This run uses the IHP SG13G2 PDK with a modified .lib file. The gates' delay, capacitance and power values were changed, so the results differ from those of the original IHP SG13G2. The other PDK files (.lef, .gds, wire RC) are unchanged.

**config.mk**
```make
export PLATFORM = ihp-sg13g2
export DESIGN_NAME = unidade_entrada_saida
export DESIGN_NICKNAME = d
export VERILOG_FILES = /design/src/rtl/unidade_entrada_saida.sv
export SDC_FILE = /design/constraint.sdc
export NUM_CORES = 1
export LEC_CHECK = 0
export BUFFER_PORTS_ARGS = -buffer_cell sg13g2_buf_4
export CORE_ASPECT_RATIO = 1.75
export CORE_MARGIN = 30
export CORE_UTILIZATION = 51
export DETAILED_ROUTE_END_ITERATION = 16
export GPL_ROUTABILITY_DRIVEN = 0
export LIB_FILES = /design/modified/sg13g2_stdcell_typ_1p20V_25C.lib
export PLACE_DENSITY_LB_ADDON = 0.2
export SYNTH_ARGS = -nofsm -noshare
export SYNTH_HDL_FRONTEND = slang
export SYNTH_SLANG_ARGS = --single-unit
export TNS_END_PERCENT = 50
```
**constraint.sdc**
```tcl
create_clock -name clk -period 1.9 [get_ports clk]
set_input_delay 0.38 -clock clk [delete_from_list [all_inputs] [get_ports clk]]
set_output_delay 0.38 -clock clk [all_outputs]
set_load 0.02 [all_outputs]
```
**src/rtl/unidade_entrada_saida.sv**
```systemverilog
// rtl/unidade_entrada_saida.sv - WAIT/INPUT/OUTPUT I/O stage with debounced confirm button (optional IO_TIMEOUT_EN)
module unidade_entrada_saida #(
  parameter int DATA_W          = 32,
  parameter int SW_W            = 16,
  parameter int DEBOUNCE_CYCLES = 500000,
  parameter int TIMEOUT_CYCLES  = 50000000
) (
  input  logic              clk,
  input  logic              rst_n,
  input  logic              ler_da_entrada,
  input  logic              confirma_entrada,
  input  logic              print,
  input  logic              botao_n,
  input  logic [SW_W-1:0]   chaves,
  input  logic [DATA_W-1:0] dado_saida,
  output logic              stall_pc,
  output logic [DATA_W-1:0] dado_entrada,
  output logic [DATA_W-1:0] display_valor,
  output logic              display_valido,
  output logic              aguardando,
  output logic              timeout_flag
);

  localparam int DB_W = $clog2(DEBOUNCE_CYCLES + 1);

  typedef enum logic [1:0] {IDLE, WAIT_PRESS, WAIT_RELEASE, DONE} state_t;

  state_t            state, state_next;
  logic              botao_s1, botao_s2;
  logic [SW_W-1:0]   chaves_s1, chaves_s2;
  logic              botao_estavel;
  logic [DB_W-1:0]   db_cnt;
  logic              db_flip, press_pulse, release_pulse;
  logic              wait_ativo, entra_wait, captura, to_hit;
  logic [SW_W-1:0]   entrada_reg;

  // The bus value is always presented; the control unit decides when to write it back.
  logic unused_confirma;
  assign unused_confirma = confirma_entrada;

  // Two-flop synchronizers; the button resets to its released (high) level.
  always_ff @(posedge clk or negedge rst_n) begin
    if (!rst_n) begin
      botao_s1  <= 1'b1;
      botao_s2  <= 1'b1;
      chaves_s1 <= '0;
      chaves_s2 <= '0;
    end else begin
      botao_s1  <= botao_n;
      botao_s2  <= botao_s1;
      chaves_s1 <= chaves;
      chaves_s2 <= chaves_s1;
    end
  end

  assign db_flip       = (botao_s2 != botao_estavel) && (db_cnt == DB_W'(DEBOUNCE_CYCLES - 1));
  assign press_pulse   = db_flip & ~botao_s2;
  assign release_pulse = db_flip & botao_s2;

  // Debounce: accept a new level only after it has been seen for DEBOUNCE_CYCLES cycles in a row.
  always_ff @(posedge clk or negedge rst_n) begin
    if (!rst_n) begin
      botao_estavel <= 1'b1;
      db_cnt        <= '0;
    end else if (botao_s2 == botao_estavel) begin
      db_cnt <= '0;
    end else if (db_flip) begin
      botao_estavel <= botao_s2;
      db_cnt        <= '0;
    end else begin
      db_cnt <= db_cnt + 1'b1;
    end
  end

  assign wait_ativo = (state == WAIT_PRESS) || (state == WAIT_RELEASE);
  assign entra_wait = (state == IDLE) && ler_da_entrada;

`ifdef IO_TIMEOUT_EN
  localparam int TO_W = $clog2(TIMEOUT_CYCLES + 1);
  logic [TO_W-1:0] to_cnt;
  logic            to_flag;

  assign to_hit       = wait_ativo && (to_cnt == TO_W'(TIMEOUT_CYCLES - 1));
  assign timeout_flag = to_flag;

  // Cycles spent inside WAIT; cleared whenever the FSM is outside it.
  always_ff @(posedge clk or negedge rst_n) begin
    if (!rst_n)          to_cnt <= '0;
    else if (wait_ativo) to_cnt <= to_cnt + 1'b1;
    else                 to_cnt <= '0;
  end

  // Sticky abort indication, cleared when the next WAIT begins.
  always_ff @(posedge clk or negedge rst_n) begin
    if (!rst_n)          to_flag <= 1'b0;
    else if (entra_wait) to_flag <= 1'b0;
    else if (to_hit)     to_flag <= 1'b1;
  end
`else
  localparam int unused_timeout_cycles = TIMEOUT_CYCLES;
  assign to_hit       = 1'b0;
  assign timeout_flag = 1'b0;
`endif

  // FSM state register.
  always_ff @(posedge clk or negedge rst_n) begin
    if (!rst_n) state <= IDLE;
    else        state <= state_next;
  end

  // Next state and switch-capture strobe.
  always_comb begin
    state_next = state;
    captura    = 1'b0;
    case (state)
      IDLE:         if (ler_da_entrada) state_next = WAIT_PRESS;
      WAIT_PRESS: begin
        if (press_pulse) begin
          captura    = 1'b1;
          state_next = WAIT_RELEASE;
        end
        if (to_hit) state_next = DONE;
      end
      WAIT_RELEASE: if (release_pulse || to_hit) state_next = DONE;
      DONE:         state_next = IDLE;
      default:      state_next = IDLE;
    endcase
  end

  assign stall_pc     = entra_wait | wait_ativo;
  assign aguardando   = (state == WAIT_PRESS);
  assign dado_entrada = DATA_W'(entrada_reg);

  // Switch value latched on the debounced press inside WAIT.
  always_ff @(posedge clk or negedge rst_n) begin
    if (!rst_n)       entrada_reg <= '0;
    else if (captura) entrada_reg <= chaves_s2;
  end

  // Display register; prints issued while stalled are dropped.
  always_ff @(posedge clk or negedge rst_n) begin
    if (!rst_n) begin
      display_valor  <= '0;
      display_valido <= 1'b0;
    end else if (print && !stall_pc) begin
      display_valor  <= dado_saida;
      display_valido <= 1'b1;
    end
  end

endmodule

```
**ihp-sg13g2_excerpts/config.mk**
```make
# Excerpt of ihp-sg13g2/config.mk
# The design's config.mk overrides what is set with ?=.
export DONT_USE_CELLS += \
sg13g2_lgcp_1 \
sg13g2_sighold \
sg13g2_slgcp_1 \
sg13g2_dfrbp_2
export IO_PLACER_V ?= Metal2
export IO_PLACER_H ?= Metal3
export MIN_ROUTING_LAYER    ?= Metal2
export MAX_ROUTING_LAYER    ?= Metal5
```
**ihp-sg13g2_excerpts/tech.lef**
```lef
# Excerpt of ihp-sg13g2/lef/sg13g2_tech.lef
LAYER Metal1
  TYPE ROUTING ;
  DIRECTION HORIZONTAL ;
  PITCH 0.42 ;
  WIDTH 0.16 ;
END Metal1
LAYER Metal2
  TYPE ROUTING ;
  DIRECTION VERTICAL ;
  PITCH 0.48 ;
  WIDTH 0.20 ;
END Metal2
LAYER Metal3
  TYPE ROUTING ;
  DIRECTION HORIZONTAL ;
  PITCH 0.42 ;
  WIDTH 0.20 ;
END Metal3
LAYER Metal4
  TYPE ROUTING ;
  DIRECTION VERTICAL ;
  PITCH 0.48 ;
  WIDTH 0.20 ;
END Metal4
LAYER Metal5
  TYPE ROUTING ;
  DIRECTION HORIZONTAL ;
  PITCH 0.42 ;
  WIDTH 0.20 ;
END Metal5
# Excerpt of ihp-sg13g2/lef/sg13g2_stdcell.lef
SITE CoreSite
  CLASS CORE ;
  SIZE 0.48 BY 3.78 ;
END CoreSite
```
**ihp-sg13g2_excerpts/setRC.tcl**
```tcl
# Excerpt of ihp-sg13g2/setRC.tcl
# kohm/um and pF/um, for estimates until the routed wires are extracted.
set_layer_rc -layer Metal2 -resistance 2.53519E-03 -capacitance 1.69121E-04
set_layer_rc -layer Metal3 -resistance 1.54329E-03 -capacitance 1.82832E-04
set_layer_rc -layer Metal4 -resistance 6.31424E-04 -capacitance 1.66454E-04
set_layer_rc -layer Metal5 -resistance 6.84051E-04 -capacitance 8.57431E-05
set_wire_rc -signal -resistance 2.07259E-03 -capacitance 1.73072E-04
set_wire_rc -clock -resistance 2.48603E-03 -capacitance 1.44812E-04
```
**ihp-sg13g2_excerpts/modified/cells.lib**
```liberty
/* modified .lib: these are not the original PDK's values */
/* Excerpt of the modified library that the flow read. It holds, for a selection of cell families,
   the type with the most total area after synthesis (run 1). Some cells of the worst setup path
   after synthesis (run 1) are included. Delay tables are given for some arcs of that path, cut to
   the rows and columns near its slews and loads. Where several tables fit an arc's edges, the
   slowest sets its delay; tables that set no delay on this path are left out. The other tables are
   samples, cut to their first index points. Other cells, attributes and tables are omitted. */
/* /design/modified/sg13g2_stdcell_typ_1p20V_25C.lib (modified) */
library (sg13g2_stdcell_typ_1p20V_25C) {
  delay_model : table_lookup;
  capacitive_load_unit (1,pf);
  leakage_power_unit : "1pW";
  time_unit : "1ns";
  voltage_unit : "1V";
  nom_voltage : 1.2;
  power_lut_template (POWER_7x7ds1) {
    variable_1 : input_transition_time;
    variable_2 : total_output_net_capacitance;
  }
  lu_table_template (TIMING_DELAY_7x7ds1) {
    variable_1 : input_net_transition;
    variable_2 : total_output_net_capacitance;
  }
  power_lut_template (passive_POWER_7x1ds1) {
    variable_1 : input_transition_time;
  }
  cell (sg13g2_a21oi_1) {
    area : 9.072;
    cell_leakage_power : 127.069;
    pin (Y) {
      direction : "output";
      function : "!((A1*A2)+B1)";
      max_capacitance : 0.3;
      timing () {
        related_pin : "A1";
        timing_sense : negative_unate;
        timing_type : combinational;
        cell_rise (TIMING_DELAY_7x7ds1) {
          index_1 ("0.0186, 0.0966, 0.174");
          index_2 ("0.001, 0.0234");
          values ( \
            "0.0572304, 0.218018", \
            "0.0886303, 0.257618", \
            "0.105819, 0.290911" \
          );
        }
      }
    }
    pin (A1) {
      direction : "input";
      capacitance : 0.00244128;
    }
    pin (A2) {
      direction : "input";
      capacitance : 0.00247009;
    }
    pin (B1) {
      direction : "input";
      capacitance : 0.00233141;
    }
  }
  cell (sg13g2_and4_1) {
    area : 14.5152;
    cell_leakage_power : 217.23;
    pin (X) {
      direction : "output";
      function : "(A*B*C*D)";
      max_capacitance : 0.3;
      timing () {
        related_pin : "D";
        timing_sense : positive_unate;
        timing_type : combinational;
        cell_rise (TIMING_DELAY_7x7ds1) {
          index_1 ("0.0966, 0.174, 0.3294");
          index_2 ("0.001, 0.0234");
          values ( \
            "0.227962, 0.341153", \
            "0.25588, 0.370494", \
            "0.298802, 0.417102" \
          );
        }
      }
    }
    pin (A) {
      direction : "input";
      capacitance : 0.0020854;
    }
    pin (B) {
      direction : "input";
      capacitance : 0.0021963;
    }
    pin (C) {
      direction : "input";
      capacitance : 0.00219225;
    }
    pin (D) {
      direction : "input";
      capacitance : 0.00219925;
    }
  }
  cell (sg13g2_buf_1) {
    area : 7.2576;
    cell_leakage_power : 154.444;
    pin (X) {
      direction : "output";
      function : "A";
      max_capacitance : 0.3;
      internal_power () {
        related_pin : "A";
        rise_power (POWER_7x7ds1) {
          index_1 ("0.0186, 0.0966, 0.174");
          index_2 ("0.001, 0.0234, 0.039");
          values ( \
            "0.00462868, 0.00496078, 0.00495225", \
            "0.00440887, 0.00468108, 0.00474329", \
            "0.00443964, 0.00463933, 0.00464631" \
          );
        }
      }
    }
    pin (A) {
      direction : "input";
      capacitance : 0.00181071;
    }
  }
  cell (sg13g2_buf_4) {
    area : 14.5152;
    pin (X) {
      direction : "output";
      function : "A";
      max_capacitance : 1.2;
      timing () {
        related_pin : "A";
        timing_sense : positive_unate;
        timing_type : combinational;
        cell_fall (TIMING_DELAY_7x7ds1) {
          index_1 ("0.0186, 0.0966, 0.174, 0.3294");
          index_2 ("0.001, 0.0936, 0.156");
          values ( \
            "0.0655668, 0.132978, 0.170162", \
            "0.104837, 0.173308, 0.210656", \
            "0.130751, 0.201412, 0.238727", \
            "0.167626, 0.243373, 0.280817" \
          );
        }
      }
    }
    pin (A) {
      direction : "input";
      capacitance : 0.00296172;
    }
  }
  cell (sg13g2_dfrbpq_1) {
    area : 48.9888;
    cell_leakage_power : 684.091;
    pin (Q) {
      direction : "output";
      function : "IQ";
      max_capacitance : 0.3;
      timing () {
        related_pin : "CLK";
        timing_sense : non_unate;
        timing_type : rising_edge;
        cell_rise (TIMING_DELAY_7x7ds1) {
          index_1 ("0.0186, 0.0966");
          index_2 ("0.001, 0.0234");
          values ( \
            "0.275109, 0.389939", \
            "0.341234, 0.457076" \
          );
        }
      }
    }
    pin (CLK) {
      direction : "input";
      capacitance : 0.00240962;
      internal_power () {
        rise_power (passive_POWER_7x1ds1) {
          index_1 ("0.0186, 0.0966, 0.174");
          values ( \
            "0.00850604, 0.00820859, 0.00822891" \
          );
        }
      }
    }
    pin (D) {
      direction : "input";
      capacitance : 0.00123507;
    }
    pin (RESET_B) {
      direction : "input";
      capacitance : 0.00442539;
    }
    ff (IQ,IQN) {
      clear : "RESET_B'";
      clocked_on : "CLK";
      next_state : "D";
    }
  }
  cell (sg13g2_inv_1) {
    area : 5.4432;
    cell_leakage_power : 47.2524;
    pin (Y) {
      direction : "output";
      function : "!(A)";
      max_capacitance : 0.3;
      timing () {
        related_pin : "A";
        timing_sense : negative_unate;
        timing_type : combinational;
        cell_rise (TIMING_DELAY_7x7ds1) {
          index_1 ("0.0186, 0.0966, 0.174");
          index_2 ("0.001, 0.0234, 0.039");
          values ( \
            "0.0306414, 0.126496, 0.190924", \
            "0.0593518, 0.189795, 0.25679", \
            "0.0736944, 0.239935, 0.314743" \
          );
        }
      }
    }
    pin (A) {
      direction : "input";
      capacitance : 0.00235131;
    }
  }
  cell (sg13g2_mux2_1) {
    area : 18.144;
    cell_leakage_power : 216.778;
    pin (X) {
      direction : "output";
      function : "(!S*A0)+(S*A1)";
      max_capacitance : 0.3;
      timing () {
        related_pin : "S";
        timing_sense : negative_unate;
        timing_type : combinational;
        when : "(A0 * !A1)";
        cell_rise (TIMING_DELAY_7x7ds1) {
          index_1 ("0.0186, 0.0966");
          index_2 ("0.001, 0.0234");
          values ( \
            "0.145608, 0.232853", \
            "0.187567, 0.274943" \
          );
        }
      }
      internal_power () {
        related_pin : "S";
        rise_power (POWER_7x7ds1) {
          index_1 ("0.0186, 0.0966");
          index_2 ("0.001, 0.0234");
          values ( \
            "0.00508299, 0.00529613", \
            "0.00503184, 0.00523417" \
          );
        }
      }
    }
    pin (A0) {
      direction : "input";
      capacitance : 0.00225225;
    }
    pin (A1) {
      direction : "input";
      capacitance : 0.00233653;
    }
    pin (S) {
      direction : "input";
      capacitance : 0.00409075;
    }
  }
  cell (sg13g2_nand2_1) {
    area : 7.2576;
    cell_leakage_power : 112.119;
    pin (Y) {
      direction : "output";
      function : "!(A*B)";
      max_capacitance : 0.3;
    }
    pin (A) {
      direction : "input";
      capacitance : 0.00225103;
    }
    pin (B) {
      direction : "input";
      capacitance : 0.00232293;
    }
  }
  cell (sg13g2_nand4_1) {
    area : 10.8864;
    pin (Y) {
      direction : "output";
      function : "!(A*B*C*D)";
      max_capacitance : 0.3;
      timing () {
        related_pin : "D";
        timing_sense : negative_unate;
        timing_type : combinational;
        cell_fall (TIMING_DELAY_7x7ds1) {
          index_1 ("0.0186, 0.0966");
          index_2 ("0.001, 0.0234, 0.039");
          values ( \
            "0.11448, 0.360028, 0.529146", \
            "0.150136, 0.400179, 0.569795" \
          );
        }
      }
    }
    pin (A) {
      direction : "input";
      capacitance : 0.0022394;
    }
    pin (B) {
      direction : "input";
      capacitance : 0.00234807;
    }
    pin (C) {
      direction : "input";
      capacitance : 0.00236267;
    }
    pin (D) {
      direction : "input";
      capacitance : 0.00233949;
    }
  }
  cell (sg13g2_nor2_1) {
    area : 7.2576;
    cell_leakage_power : 70.485;
    pin (Y) {
      direction : "output";
      function : "!(A+B)";
      max_capacitance : 0.3;
    }
    pin (A) {
      direction : "input";
      capacitance : 0.00307109;
    }
    pin (B) {
      direction : "input";
      capacitance : 0.00294825;
    }
  }
  cell (sg13g2_nor2b_1) {
    area : 9.072;
    pin (Y) {
      direction : "output";
      function : "!(A+!B_N)";
      max_capacitance : 0.3;
      timing () {
        related_pin : "B_N";
        timing_sense : positive_unate;
        timing_type : combinational;
        cell_rise (TIMING_DELAY_7x7ds1) {
          index_1 ("0.0966, 0.174");
          index_2 ("0.0234, 0.039");
          values ( \
            "0.236985, 0.327056", \
            "0.258726, 0.348764" \
          );
        }
      }
    }
    pin (A) {
      direction : "input";
      capacitance : 0.00295271;
    }
    pin (B_N) {
      direction : "input";
      capacitance : 0.00228859;
    }
  }
  cell (sg13g2_o21ai_1) {
    area : 9.072;
    cell_leakage_power : 150.702;
    pin (Y) {
      direction : "output";
      function : "!((A1+A2)*B1)";
      max_capacitance : 0.3;
      timing () {
        related_pin : "A1";
        timing_sense : negative_unate;
        timing_type : combinational;
        cell_rise (TIMING_DELAY_7x7ds1) {
          index_1 ("0.0186, 0.0966, 0.174");
          index_2 ("0.001, 0.0234, 0.039");
          values ( \
            "0.0888992, 0.297424, 0.440209", \
            "0.126813, 0.340523, 0.483684", \
            "0.151466, 0.377407, 0.521093" \
          );
        }
      }
    }
    pin (A1) {
      direction : "input";
      capacitance : 0.00333783;
    }
    pin (A2) {
      direction : "input";
      capacitance : 0.00330719;
    }
    pin (B1) {
      direction : "input";
      capacitance : 0.00317753;
    }
  }
  cell (sg13g2_or2_1) {
    area : 9.072;
    cell_leakage_power : 105.703;
    pin (X) {
      direction : "output";
      function : "(A+B)";
      max_capacitance : 0.3;
      timing () {
        related_pin : "A";
        timing_sense : positive_unate;
        timing_type : combinational;
        cell_rise (TIMING_DELAY_7x7ds1) {
          index_1 ("0.0186, 0.0966, 0.174");
          index_2 ("0.001, 0.0234");
          values ( \
            "0.0586214, 0.127235", \
            "0.0972716, 0.166429", \
            "0.122197, 0.192259" \
          );
        }
      }
    }
    pin (A) {
      direction : "input";
      capacitance : 0.00180219;
    }
    pin (B) {
      direction : "input";
      capacitance : 0.0016769;
    }
  }
  cell (sg13g2_tielo) {
    area : 7.2576;
    cell_leakage_power : 53.7986;
    pin (L_LO) {
      direction : "output";
      function : "0";
    }
  }
  cell (sg13g2_xnor2_1) {
    area : 14.5152;
    cell_leakage_power : 188.924;
    pin (Y) {
      direction : "output";
      function : "!(A^B)";
      max_capacitance : 0.3;
      timing () {
        related_pin : "A";
        timing_sense : non_unate;
        timing_type : combinational;
        cell_rise (TIMING_DELAY_7x7ds1) {
          index_1 ("0.0186, 0.0966");
          index_2 ("0.001, 0.0234, 0.039");
          values ( \
            "0.0745227, 0.255389, 0.378595", \
            "0.112255, 0.299459, 0.423164" \
          );
        }
      }
    }
    pin (A) {
      direction : "input";
      capacitance : 0.00483474;
    }
    pin (B) {
      direction : "input";
      capacitance : 0.00437595;
    }
  }
}
```
The following results are with the modified .lib, not the original.
Cells and area after synthesis (run 1), for the excerpt's cell types.
Cells by type: dfrbpq_1 (count 105, area of all instances 5143.8 um^2); mux2_1 (count 48, area of all instances 870.9 um^2); buf_1 (count 24, area of all instances 174.2 um^2); nor2_1 (count 20, area of all instances 145.2 um^2); xnor2_1 (count 10, area of all instances 145.2 um^2); nand2_1 (count 9, area of all instances 65.3 um^2); nand4_1 (count 5, area of all instances 54.4 um^2); and4_1 (count 3, area of all instances 43.5 um^2); or2_1 (count 4, area of all instances 36.3 um^2); a21oi_1 (count 3, area of all instances 27.2 um^2); inv_1 (count 5, area of all instances 27.2 um^2); o21ai_1 (count 2, area of all instances 18.1 um^2); buf_4 (count 1, area of all instances 14.5 um^2); nor2b_1 (count 1, area of all instances 9.1 um^2); tielo (count 1, area of all instances 7.3 um^2); types not in the excerpt (10) (count 29, area of all instances 384.7 um^2); all cells (count 270, area of all instances 7166.9 um^2).

Cell delays on the worst setup path before layout (run 1). No wires, ideal clock.

Kind: register to register. Clock arrival at the launching flip-flop: 0.0000 ns.

Arcs: dfrbpq_1 (arc CLK to Q, transitions rise to rise, slew at the input 0.0000 ns, load 0.0152 pF, arc delay 0.3319 ns); nor2b_1 (arc B_N to Y, transitions rise to rise, slew at the input 0.1260 ns, load 0.0244 pF, arc delay 0.2512 ns); and4_1 (arc D to X, transitions rise to rise, slew at the input 0.2178 ns, load 0.0024 pF, arc delay 0.2754 ns); nand4_1 (arc D to Y, transitions rise to fall, slew at the input 0.0526 ns, load 0.0028 pF, arc delay 0.1503 ns); buf_4 (arc A to X, transitions fall to fall, slew at the input 0.1072 ns, load 0.0418 pF, arc delay 0.1387 ns); buf_16 (arc A to X, transitions fall to fall, slew at the input 0.0508 ns, load 0.0387 pF, arc delay 0.0894 ns); mux2_1 (arc S to X, transitions fall to rise, slew at the input 0.0255 ns, load 0.0012 pF, arc delay 0.1502 ns).

Data arrival time: 1.3870 ns. Data required time: 1.6842 ns. Slack: 0.2972 ns.

The following results are with the modified .lib, not the original.
==> reports/qor.txt, run 1 <==
standby leakage power - 0.3781 uW
antenna violations before repair - 0
number of input and output port buffers inserted - 103
row count - 41
Syn Inst Count - 270
type of the most critical hold path - input port to flop
H-tree lvl count - 4
Final #Nets - 474
final critical-path required period - 1768 ps
Pwr Total - 4216 uW
CTS tree - built
initial cell density of the core - 51.80%
number of well taps - 0
post-synthesis register bit count - 105
total via count in the routed design - 2,232
fill cell total of the finished layout - 589
share of final-layout standard cells stronger than drive strength 1 - 30.82%
largest registers - display_valor x32, db_cnt x19
number of max-fanout violations in the final report - 1
number of max-slew violations in the final report - 0
status - finished, violations left
violated checks - fanout limit
DPL Wire Length - 10.96 mm
total Metal4 wirelength after detailed routing - 113 um
largest fanout of any net on the critical path - 5
synthesized area per cell - 26.54 sq um
multi-input logic area - 1755 sq um
core area - 13,840 sq um
Critical Path End Type - flop
pin count of the biggest net entering global routing - 17
Critical Path AT - 1830 ps
first-pass GRT wire length - 19.84 mm
final count of negative-setup-slack endpoints - 0
Max Buffers Root-to-Sink - 2
number of primary I/O pins - 122
chip height - 216.8 um
die width - 149.6 um
Synthesis Warnings - 1
number of buffers inserted during clock tree synthesis - 17
Clock Root Buffer - sg13g2_buf_8
Metal2 layer wirelength in the final routing - 7.069 mm
Setup crit start kind - flop
starting DRC count in detailed routing - 93
Final Cell Area - 9622 sq um
clock-pin transition on the worst setup and hold timing paths - 30 ps
Die Footprint - 32,440 sq um
Tightest Pin Transition - 333.7 ps
GR Overflow Total - 0
number of remaining DRC errors - 0
clock network latency to the later pin of the worst-skew pair - 280 ps
drt pass-1 iters - 4
fmax - 0.5657 GHz
Area Growth Syn to Fin - 34.25%
power per unit of standard cell area - 438.2 nW/um^2
via count of the first global-routing pass - 2,575
sequential cell area fraction in the yosys report - 71.77%
final hold vios - 0
GR Util All Layers - 5.856%
Routed WL - 13.28 mm
Detail Route Metal3 WL - 6.095 mm
data required time of the worst path - 1960 ps
Max IR drop VDD - 0.003642 V
sequential cell area in the final layout - 5144 sq um
Max Clock Skew - 3.043 ps
post-DR wirelength/cell - 31.24 um
residual antenna-violating net count after detailed routing - 0
Max-Cap Viols - 0
flip-flop count of the largest register after layout - 32
Cell Area, Placed - 8818 sq um
class of the most critical setup path - flop to flop
sink count of the clock tree - 105
RSZ-0062 raised after global routing - false
cell area after synthesis - 7167 sq um
ANT cells - 0
Gates resized, CTS repair - 0
period utilization - 93.04%
Top reg by flops - display_valor
number of different library cells in the post-synthesis netlist - 25
Max-slew headroom - 86.69%
vias per inst - 5.252
## Yosys cell counts (all sizes together)
cell / n / area (sq um)
or2: 4 / 36.29
nand2: 9 / 65.32
o21ai: 2 / 18.14
and4: 3 / 43.55
nand2b: 5 / 45.36
a21oi: 3 / 27.22
buf: 26 / 234.1
tielo: 1 / 7.258
nand3: 4 / 36.29
and3: 2 / 25.40
and2: 1 / 9.072
inv: 5 / 27.22
nor2: 21 / 156.0
nor2b: 1 / 9.072
xor2: 8 / 116.1
nor4: 2 / 43.55
xnor2: 10 / 145.2
mux2: 48 / 870.9
nor3: 3 / 27.22
a21o: 2 / 25.40
dfrbpq: 105 / 5144
nand4: 5 / 54.43
## critical path: stages, from the launching register on
cell	delay, ps
sg13g2_dfrbpq_1	390
sg13g2_nand4_1	250
sg13g2_buf_1	170
sg13g2_nor3_1	250
sg13g2_nand4_1	250
sg13g2_xor2_1	180
sg13g2_nor2_1	60
## placed cells by master (no fill, tap or decap), types with 9 or more instances in the layout
master / count
sg13g2_dfrbpq_1: 105
sg13g2_buf_4: 103
sg13g2_mux2_1: 48
sg13g2_buf_1: 30
sg13g2_nor2_1: 20
sg13g2_tielo: 17
sg13g2_buf_16: 16
sg13g2_inv_1: 12
sg13g2_xnor2_1: 10
sg13g2_nand2_1: 9
## metal layers
layer   up-vias  GRT usage, %  part of all wire (%)
Metal1     1270             -                     -
Metal2      940         14.06                    53
Metal3       22         9.743                    46
Metal4        0             0                  0.85
Metal5        -             0                     0
## what timing repair did
action,4_1_cts,5_1_grt
setup buffers,1,1
pin swaps,1,1
setup endpoints to repair,14,1
hold buffers,0,0
## cells by family after synthesis
group,Yosys count,share of synthesized area [%]
flops,105,71.77
simple gates,60,7.696
other cells,1,0.1013
buf+inv,31,3.646
mux,48,12.15
compound gates,7,0.9873
xor+xnor,18,3.646
## power by group
| group | internal (uW) | switching [uW] |
|---|---|---|
| Combinational | 120 | 130 |
| Sequential | 2380 | 31.4 |
| Clock | 1020 | 532 |
| Total | 3520 | 693 |
## stage by stage
step | TNS, ps | instances | worst slack, ps | hold WS [ps] | util (%)
finish | 0 | 425 | 132.2 | 213.3 | 69.54
global route | 0 | 425 | 6.204 | 179.5 | 69.54
CTS | 0 | 424 | 106.7 | 190.1 | 69.49
detailed placement | -11.45 | 399 | -9.520 | 329.8 | 63.73
global placement | 0 | 399 | 8.087 | 328.5 | 63.73
floorplan | 0 | 286 | 297.2 | 328.4 | -
## final timing paths
kind                                          from                      endpoint  slack, ps  depth (start not counted)
max                            db_cnt[0]$_DFF_PN0_          db_cnt[14]$_DFF_PN0_        130                          6
min                                      chaves[6]        chaves_s1[6]$_DFF_PN0_        210                          1
max reg2reg                    db_cnt[0]$_DFF_PN0_          db_cnt[14]$_DFF_PN0_        130                          6
min reg2reg                chaves_s1[11]$_DFF_PN0_       chaves_s2[11]$_DFF_PN0_        340                          0
max in group asynchronous                    rst_n    entrada_reg[5]$_DFFE_PN0P_        880                          4
min in group asynchronous                    rst_n  display_valor[6]$_DFFE_PN0P_        390                          1
## cell type report
cell class	instances	share of cell area [%]
Tie cell	17	1.282
Sequential cell	105	53.46
Timing Repair Buffer	141	18.56
Inverter	5	0.2829
Clock buffer	17	7.788
Multi-Input combinational cell	133	18.23
Clock inverter	7	0.3960
No activity file was read; power rests on OpenSTA's default activity.
==> run 2, diff against run 1 <==
Settings changed: CORE_UTILIZATION 51 to 53, CTS_BUF_LIST from default to sg13g2_buf_4 sg13g2_buf_8.
The following results are with the modified .lib, not the original.
==> reports/qor.txt, run 2 (synthesized netlist as in run 1, its figures left out) <==
number of primary I/O pins - 122 (unchanged)
sink count of the clock tree - 105 (unchanged)
clock-pin transition on the worst setup and hold timing paths - 30 ps (about the same)
post-DR wirelength/cell - 30.74 um (was 31.24 um)
standby leakage power - 0.3483 uW (was 0.3781 uW)
total via count in the routed design - 2,221 (was 2,232)
Tightest Pin Transition - 386.9 ps (was 333.7 ps)
Max Buffers Root-to-Sink - 2 (unchanged)
commonest cells after routing, fill and taps aside - sg13g2_buf_4, sg13g2_dfrbpq_1, sg13g2_mux2_1 (was sg13g2_dfrbpq_1, sg13g2_buf_4, sg13g2_mux2_1)
worst-case hold slack - 270.8 ps (was 213.3 ps)
most frequent standard cell in the layout excluding fill and tap cells - sg13g2_buf_4 (was sg13g2_dfrbpq_1)
Area Growth Syn to Fin - 29.04% (was 34.25%)
first-pass GRT wire length - 19.01 mm (was 19.84 mm)
number of well taps - 0 (unchanged)
final count of negative-setup-slack endpoints - 0 (unchanged)
number of remaining DRC errors - 0 (unchanged)
power per unit of standard cell area - 393.1 nW/um^2 (was 438.2 nW/um^2)
status - finished, violations left (unchanged)
final critical-path required period - 1782 ps (was 1768 ps)
Setup crit start kind - flop (unchanged)
class of the most critical setup path - flop to flop (unchanged)
type of the most critical hold path - input port to flop (unchanged)
DPL Wire Length - 10.72 mm (was 10.96 mm)
Clock Root Buffer - sg13g2_buf_8 (unchanged)
quantity of hold-fixing buffers added after cts - 0 (unchanged)
multi-input logic area - 1762 sq um (was 1755 sq um)
chip height - 213.8 um (was 216.8 um)
fill cell total of the finished layout - 556 (was 589)
ANT cells - 0 (unchanged)
number of max-slew violations in the final report - 0 (unchanged)
Top reg by flops - display_valor (unchanged)
antenna violations before repair - 0 (unchanged)
Finished Core Util - 70.01% (was 69.54%)
period utilization - 93.79% (was 93.04%)
Die Footprint - 31,630 sq um (was 32,440 sq um)
cell mode on critical path - sg13g2_buf_2 (was sg13g2_nand4_1)
flip-flop count of the largest register after layout - 32 (unchanged)
Final #Nets - 470 (was 474)
largest delay contributor family on the critical path - simple AND/OR/NAND/NOR gates (unchanged)
starting DRC count in detailed routing - 119 (was 93)
cell chain of the critical path - nand2b_1 > nor4_2 > and4_1 > nand4_1 > buf_1 > buf_2 > buf_2 > mux2_1 (was nand4_1 > buf_1 > nor3_1 > nand4_1 > xor2_1 > nor2_1)
number of buffers inserted during clock tree synthesis - 17 (unchanged)
Worst path max stage delay - 340 ps (was 390 ps)
largest fanout of any net on the critical path - 7 (was 5)
buffering stage count on the worst path with inverters included - 3 (was 1)
share of final-layout standard cells stronger than drive strength 1 - 30.88% (was 30.82%)
CTS tree - built (unchanged)
Slowest-stage cell, CP - sg13g2_dfrbpq_2 (was sg13g2_dfrbpq_1)
GR Util All Layers - 5.829% (was 5.856%)
via count of the first global-routing pass - 2,549 (was 2,575)
residual antenna-violating net count after detailed routing - 0 (unchanged)
core area - 13,210 sq um (was 13,840 sq um)
row count - 40 (was 41)
Max Clock Skew - 5.278 ps (was 3.043 ps)
Max-slew headroom - 84.57% (was 86.69%)
number of max-fanout violations in the final report - 1 (unchanged)
Critical Path End Type - flop (unchanged)
H-tree lvl count - 4 (unchanged)
Max-Cap Viols - 0 (unchanged)
largest registers - display_valor x32, db_cnt x19 (unchanged)
drt pass-1 iters - 4 (unchanged)
number of input and output port buffers inserted - 103 (unchanged)
vias per inst - 5.276 (was 5.252)
final hold vios - 0 (unchanged)
initial cell density of the core - 54.26% (was 51.80%)
sequential cell area in the final layout - 5149 sq um (was 5144 sq um)
die width - 147.9 um (was 149.6 um)
Critical Path AT - 1790 ps (was 1830 ps)
clock network latency to the later pin of the worst-skew pair - 220 ps (was 280 ps)
data required time of the worst path - 1910 ps (was 1960 ps)
fmax - 0.5611 GHz (was 0.5657 GHz)
Max IR drop VDD - 0.003332 V (was 0.003642 V)
violated checks - fanout limit (unchanged)
Routed WL - 12.94 mm (was 13.28 mm)
pin count of the biggest net entering global routing - 17 (unchanged)
GR Overflow Total - 0 (unchanged)
run 2: cell count changes in the layout (fill, tap and decap cells not counted):
cell / previous run / this run
sg13g2_buf_16: 16 / 0
sg13g2_buf_8: 1 / 17
sg13g2_buf_2: 8 / 3
sg13g2_dfrbpq_1: 105 / 102
sg13g2_dfrbpq_2: 0 / 3
sg13g2_buf_1: 30 / 31
sg13g2_nor3_1: 3 / 2
sg13g2_nor3_2: 0 / 1
run 2: worst reg2reg max path, stage delays in order (launching register included):
cell	delay [ps]
sg13g2_dfrbpq_2	340
sg13g2_nand2b_1	160
sg13g2_nor4_2	180
sg13g2_and4_1	250
sg13g2_nand4_1	120
sg13g2_buf_1	120
sg13g2_buf_2	100
sg13g2_buf_2	130
sg13g2_mux2_1	180
run 2: layout make-up:
cell class | instances | share of cell area [%]
Multi-Input combinational cell | 133 | 19.05
Sequential cell | 105 | 55.68
Clock buffer | 17 | 4.336
Inverter | 5 | 0.2943
Timing Repair Buffer | 137 | 18.89
Clock inverter | 7 | 0.4120
Tie cell | 17 | 1.334
run 2: metrics by stage:
stage | setup slack (ps) | power [uW] | std cells | cell area [sq um] | TNS (ps)
after floorplan | 297.2 | 2513 | 286 | 7283 | 0
after global placement | 121.2 | 2677 | 396 | 8789 | 0
after detailed placement | 67.40 | 2685 | 396 | 8789 | 0
after CTS | 34.87 | 3664 | 420 | 9228 | 0
after global routing | -19.54 | 3757 | 421 | 9248 | -44.59
final | 117.9 | 3635 | 421 | 9248 | 0
run 2: path summary, 6_finish.rpt:
| check | start | endpoint | slack [ps] | cells after the start |
|---|---|---|---|---|
| worst max-delay path | db_cnt[14]$_DFF_PN0_ | entrada_reg[6]$_DFFE_PN0P_ | 120 | 8 |
| worst min-delay path | chaves[13] | chaves_s1[13]$_DFF_PN0_ | 270 | 1 |
| worst max register to register | db_cnt[14]$_DFF_PN0_ | entrada_reg[6]$_DFFE_PN0P_ | 120 | 8 |
| worst min register to register | chaves_s1[3]$_DFF_PN0_ | chaves_s2[3]$_DFF_PN0_ | 340 | 0 |
| max in group asynchronous | rst_n | chaves_s2[15]$_DFF_PN0_ | 900 | 3 |
| min in group asynchronous | rst_n | chaves_s1[12]$_DFF_PN0_ | 440 | 1 |
run 2: power breakdown:
group / switching, uW / total (uW) / internal (uW)
combinational: 130 / 250 / 120
sequential: 31.2 / 2410 / 2380
clock: 441 / 975 / 534
run 2: what timing repair did:
item | 4_1_cts | 5_1_grt
endpoints found under the setup margin | 0 | 16
gates resized for setup | 0 | 4
setup buffers | 0 | 1
run 2: metal layers:
| layer | share of wire (%) | GRT usage (%) | wire (um) |
|---|---|---|---|
| Metal2 | 56 | 14.72 | 7307 |
| Metal3 | 43 | 9.167 | 5550 |
| Metal4 | 0.64 | 0 | 83 |
| Metal5 | 0 | 0 | 0 |
==> run 3, diff against run 2 <==
Settings changed: CORE_MARGIN 30 to default, TNS_END_PERCENT 50 to 5.
The following results are with the modified .lib, not the original.
==> reports/qor.txt, run 3 (synthesized netlist as in run 1, its figures left out) <==
Pwr Total - 3631 uW (was 3635 uW)
flip-flop count of the largest register after layout - 32 (unchanged)
Setup Total Neg Slack - 0 ps (unchanged)
number of primary I/O pins - 122 (unchanged)
drt pass-1 iters - 4 (unchanged)
busiest grt layer - Metal2 (unchanged)
cell chain of the critical path - or2_1 > nor4_2 > and4_1 > nand4_1 > buf_1 > buf_2 > mux2_1 (was nand2b_1 > nor4_2 > and4_1 > nand4_1 > buf_1 > buf_2 > buf_2 > mux2_1)
number of max-fanout violations in the final report - 1 (unchanged)
violated checks - fanout limit (unchanged)
Tightest Pin Transition - 254.5 ps (was 386.9 ps)
largest fanout of any net on the critical path - 8 (was 7)
number of placed instances with taps included - 397 (was 396)
Clock Root Buffer - sg13g2_buf_8 (unchanged)
Stages on worst setup path - 7 (was 8)
H-tree lvl count - 4 (unchanged)
sink count of the clock tree - 105 (unchanged)
post-DR wirelength/cell - 26.46 um (was 30.74 um)
CTS tree - built (unchanged)
standby leakage power - 0.3502 uW (was 0.3483 uW)
Metal4 layer usage reported by global route - 0% (unchanged)
routing usage on Metal2 - 18.18% (was 14.72%)
total via count in the routed design - 2,230 (was 2,221)
residual antenna-violating net count after detailed routing - 0 (unchanged)
Critical Path End Type - flop (unchanged)
largest delay contributor family on the critical path - simple AND/OR/NAND/NOR gates (unchanged)
period utilization - 93.73% (was 93.79%)
fmax - 0.5615 GHz (was 0.5611 GHz)
Finished Core Util - 70.04% (was 70.01%)
number of cells on the worst reg-to-reg path - 7 (was 8)
number of remaining DRC errors - 0 (unchanged)
Critical Path AT - 1790 ps (about the same)
Area Growth Syn to Fin - 29.09% (was 29.04%)
quantity of hold-fixing buffers added after cts - 0 (unchanged)
final critical-path required period - 1781 ps (was 1782 ps)
Final #Nets - 472 (was 470)
final hold vios - 0 (unchanged)
hold path depth - 1 (unchanged)
core area - 13,210 sq um (unchanged)
Top reg by flops - display_valor (unchanged)
Die Footprint - 23,210 sq um (was 31,630 sq um)
DPL Wire Length - 9.131 mm (was 10.72 mm)
ANT cells - 0 (unchanged)
GR Overflow Total - 0 (unchanged)
type of the most critical hold path - input port to flop (unchanged)
share of final-layout standard cells stronger than drive strength 1 - 30.02% (was 30.88%)
RSZ-0062 raised after global routing - false
antenna violations before repair - 0 (unchanged)
first-pass GRT wire length - 17.24 mm (was 19.01 mm)
final count of negative-setup-slack endpoints - 0 (unchanged)
chip height - 188.8 um (was 213.8 um)
Metal3 Track Usage GR - 10.31% (was 9.167%)
Worst path max stage delay - 350 ps (was 340 ps)
die width - 122.9 um (was 147.9 um)
most frequent standard cell in the layout excluding fill and tap cells - sg13g2_dfrbpq_1 (was sg13g2_buf_4)
Slowest-stage cell, CP - sg13g2_dfrbpq_1 (was sg13g2_dfrbpq_2)
class of the most critical setup path - flop to flop (unchanged)
pin count of the biggest net entering global routing - 17 (unchanged)
Routed WL - 11.19 mm (was 12.94 mm)
status - finished, violations left (unchanged)
power per unit of standard cell area - 392.5 nW/um^2 (was 393.1 nW/um^2)
largest registers - display_valor x32, db_cnt x19 (unchanged)
number of buffers inserted during clock tree synthesis - 17 (unchanged)
buffering stage count on the worst path with inverters included - 2 (was 3)
number of well taps - 0 (unchanged)
Max-Cap Viols - 0 (unchanged)
number of input and output port buffers inserted - 103 (unchanged)
data required time of the worst path - 1910 ps (about the same)
clock-pin transition on the worst setup and hold timing paths - 30 ps (about the same)
number of max-slew violations in the final report - 0 (unchanged)
Max Clock Skew - 4.834 ps (was 5.278 ps)
Max-slew headroom - 89.85% (was 84.57%)
post-route non-filler standard cell count - 423 (was 421)
Max Buffers Root-to-Sink - 2 (unchanged)
row count - 40 (unchanged)
starting DRC count in detailed routing - 96 (was 119)
initial cell density of the core - 54.26% (unchanged)
GR Util All Layers - 6.868% (was 5.829%)
commonest cells after routing, fill and taps aside - sg13g2_dfrbpq_1, sg13g2_buf_4, sg13g2_mux2_1 (was sg13g2_buf_4, sg13g2_dfrbpq_1, sg13g2_mux2_1)
Max IR drop VDD - 0.003418 V (was 0.003332 V)
Setup crit start kind - flop (unchanged)
clock network latency to the later pin of the worst-skew pair - 220 ps (about the same)
vias per inst - 5.272 (was 5.276)
via count of the first global-routing pass - 2,519 (was 2,549)
## run 3: area by class of cell
class,instances,area [sq um]
Sequential cell,105,5144
Fill cell,557,3957
Timing Repair Buffer,139,1764
Multi-Input combinational cell,133,1755
Clock buffer,17,401.0
Tie cell,17,123.4
Clock inverter,7,38.10
Inverter,5,27.22
## run 3: metal layers
metal / wire length, um / part of all wire (%)
Metal2: 6593 / 59
Metal3: 4544 / 41
Metal4: 56 / 0.50
Metal5: 0 / 0
## run 3: power breakdown
group	internal, uW	switching (uW)
registers	2380	30.6
clock network	533	444
logic	120	124
total	3030	599
## run 3: path summary, 6_finish.rpt
path / startpoint / end / slack, ps
max: db_cnt[9]$_DFF_PN0_ / entrada_reg[12]$_DFFE_PN0P_ / 120
min in group asynchronous: rst_n / chaves_s1[6]$_DFF_PN0_ / 430
max reg2reg: db_cnt[9]$_DFF_PN0_ / entrada_reg[12]$_DFFE_PN0P_ / 120
min reg2reg: chaves_s1[14]$_DFF_PN0_ / chaves_s2[14]$_DFF_PN0_ / 340
max in group asynchronous: rst_n / db_cnt[1]$_DFF_PN0_ / 880
min: chaves[10] / chaves_s1[10]$_DFF_PN0_ / 270
## run 3: worst register-to-register path: cells and delay by family (launching register included)
kind                   cells  stage delay [ps]
DFF                        1              350
buffers and inverters      2              280
and+or+nand+nor            4              740
muxes                      1              200
## run 3: stage by stage
step	area [sq um]	worst slack, ps	hold slack (ps)
final	9252	119.1	269.7
after global routing	9252	3.403	235.9
after CTS	9235	17.03	253.9
after detailed placement	8794	22.04	329.8
after global placement	8794	49.53	329.6
after floorplan	7283	297.2	328.4
## run 3: repair_timing
item,in CTS,in global routing
setup buffers,0,2
setup endpoints to repair,3,16
pin swaps,0,1
resized for setup,1,1
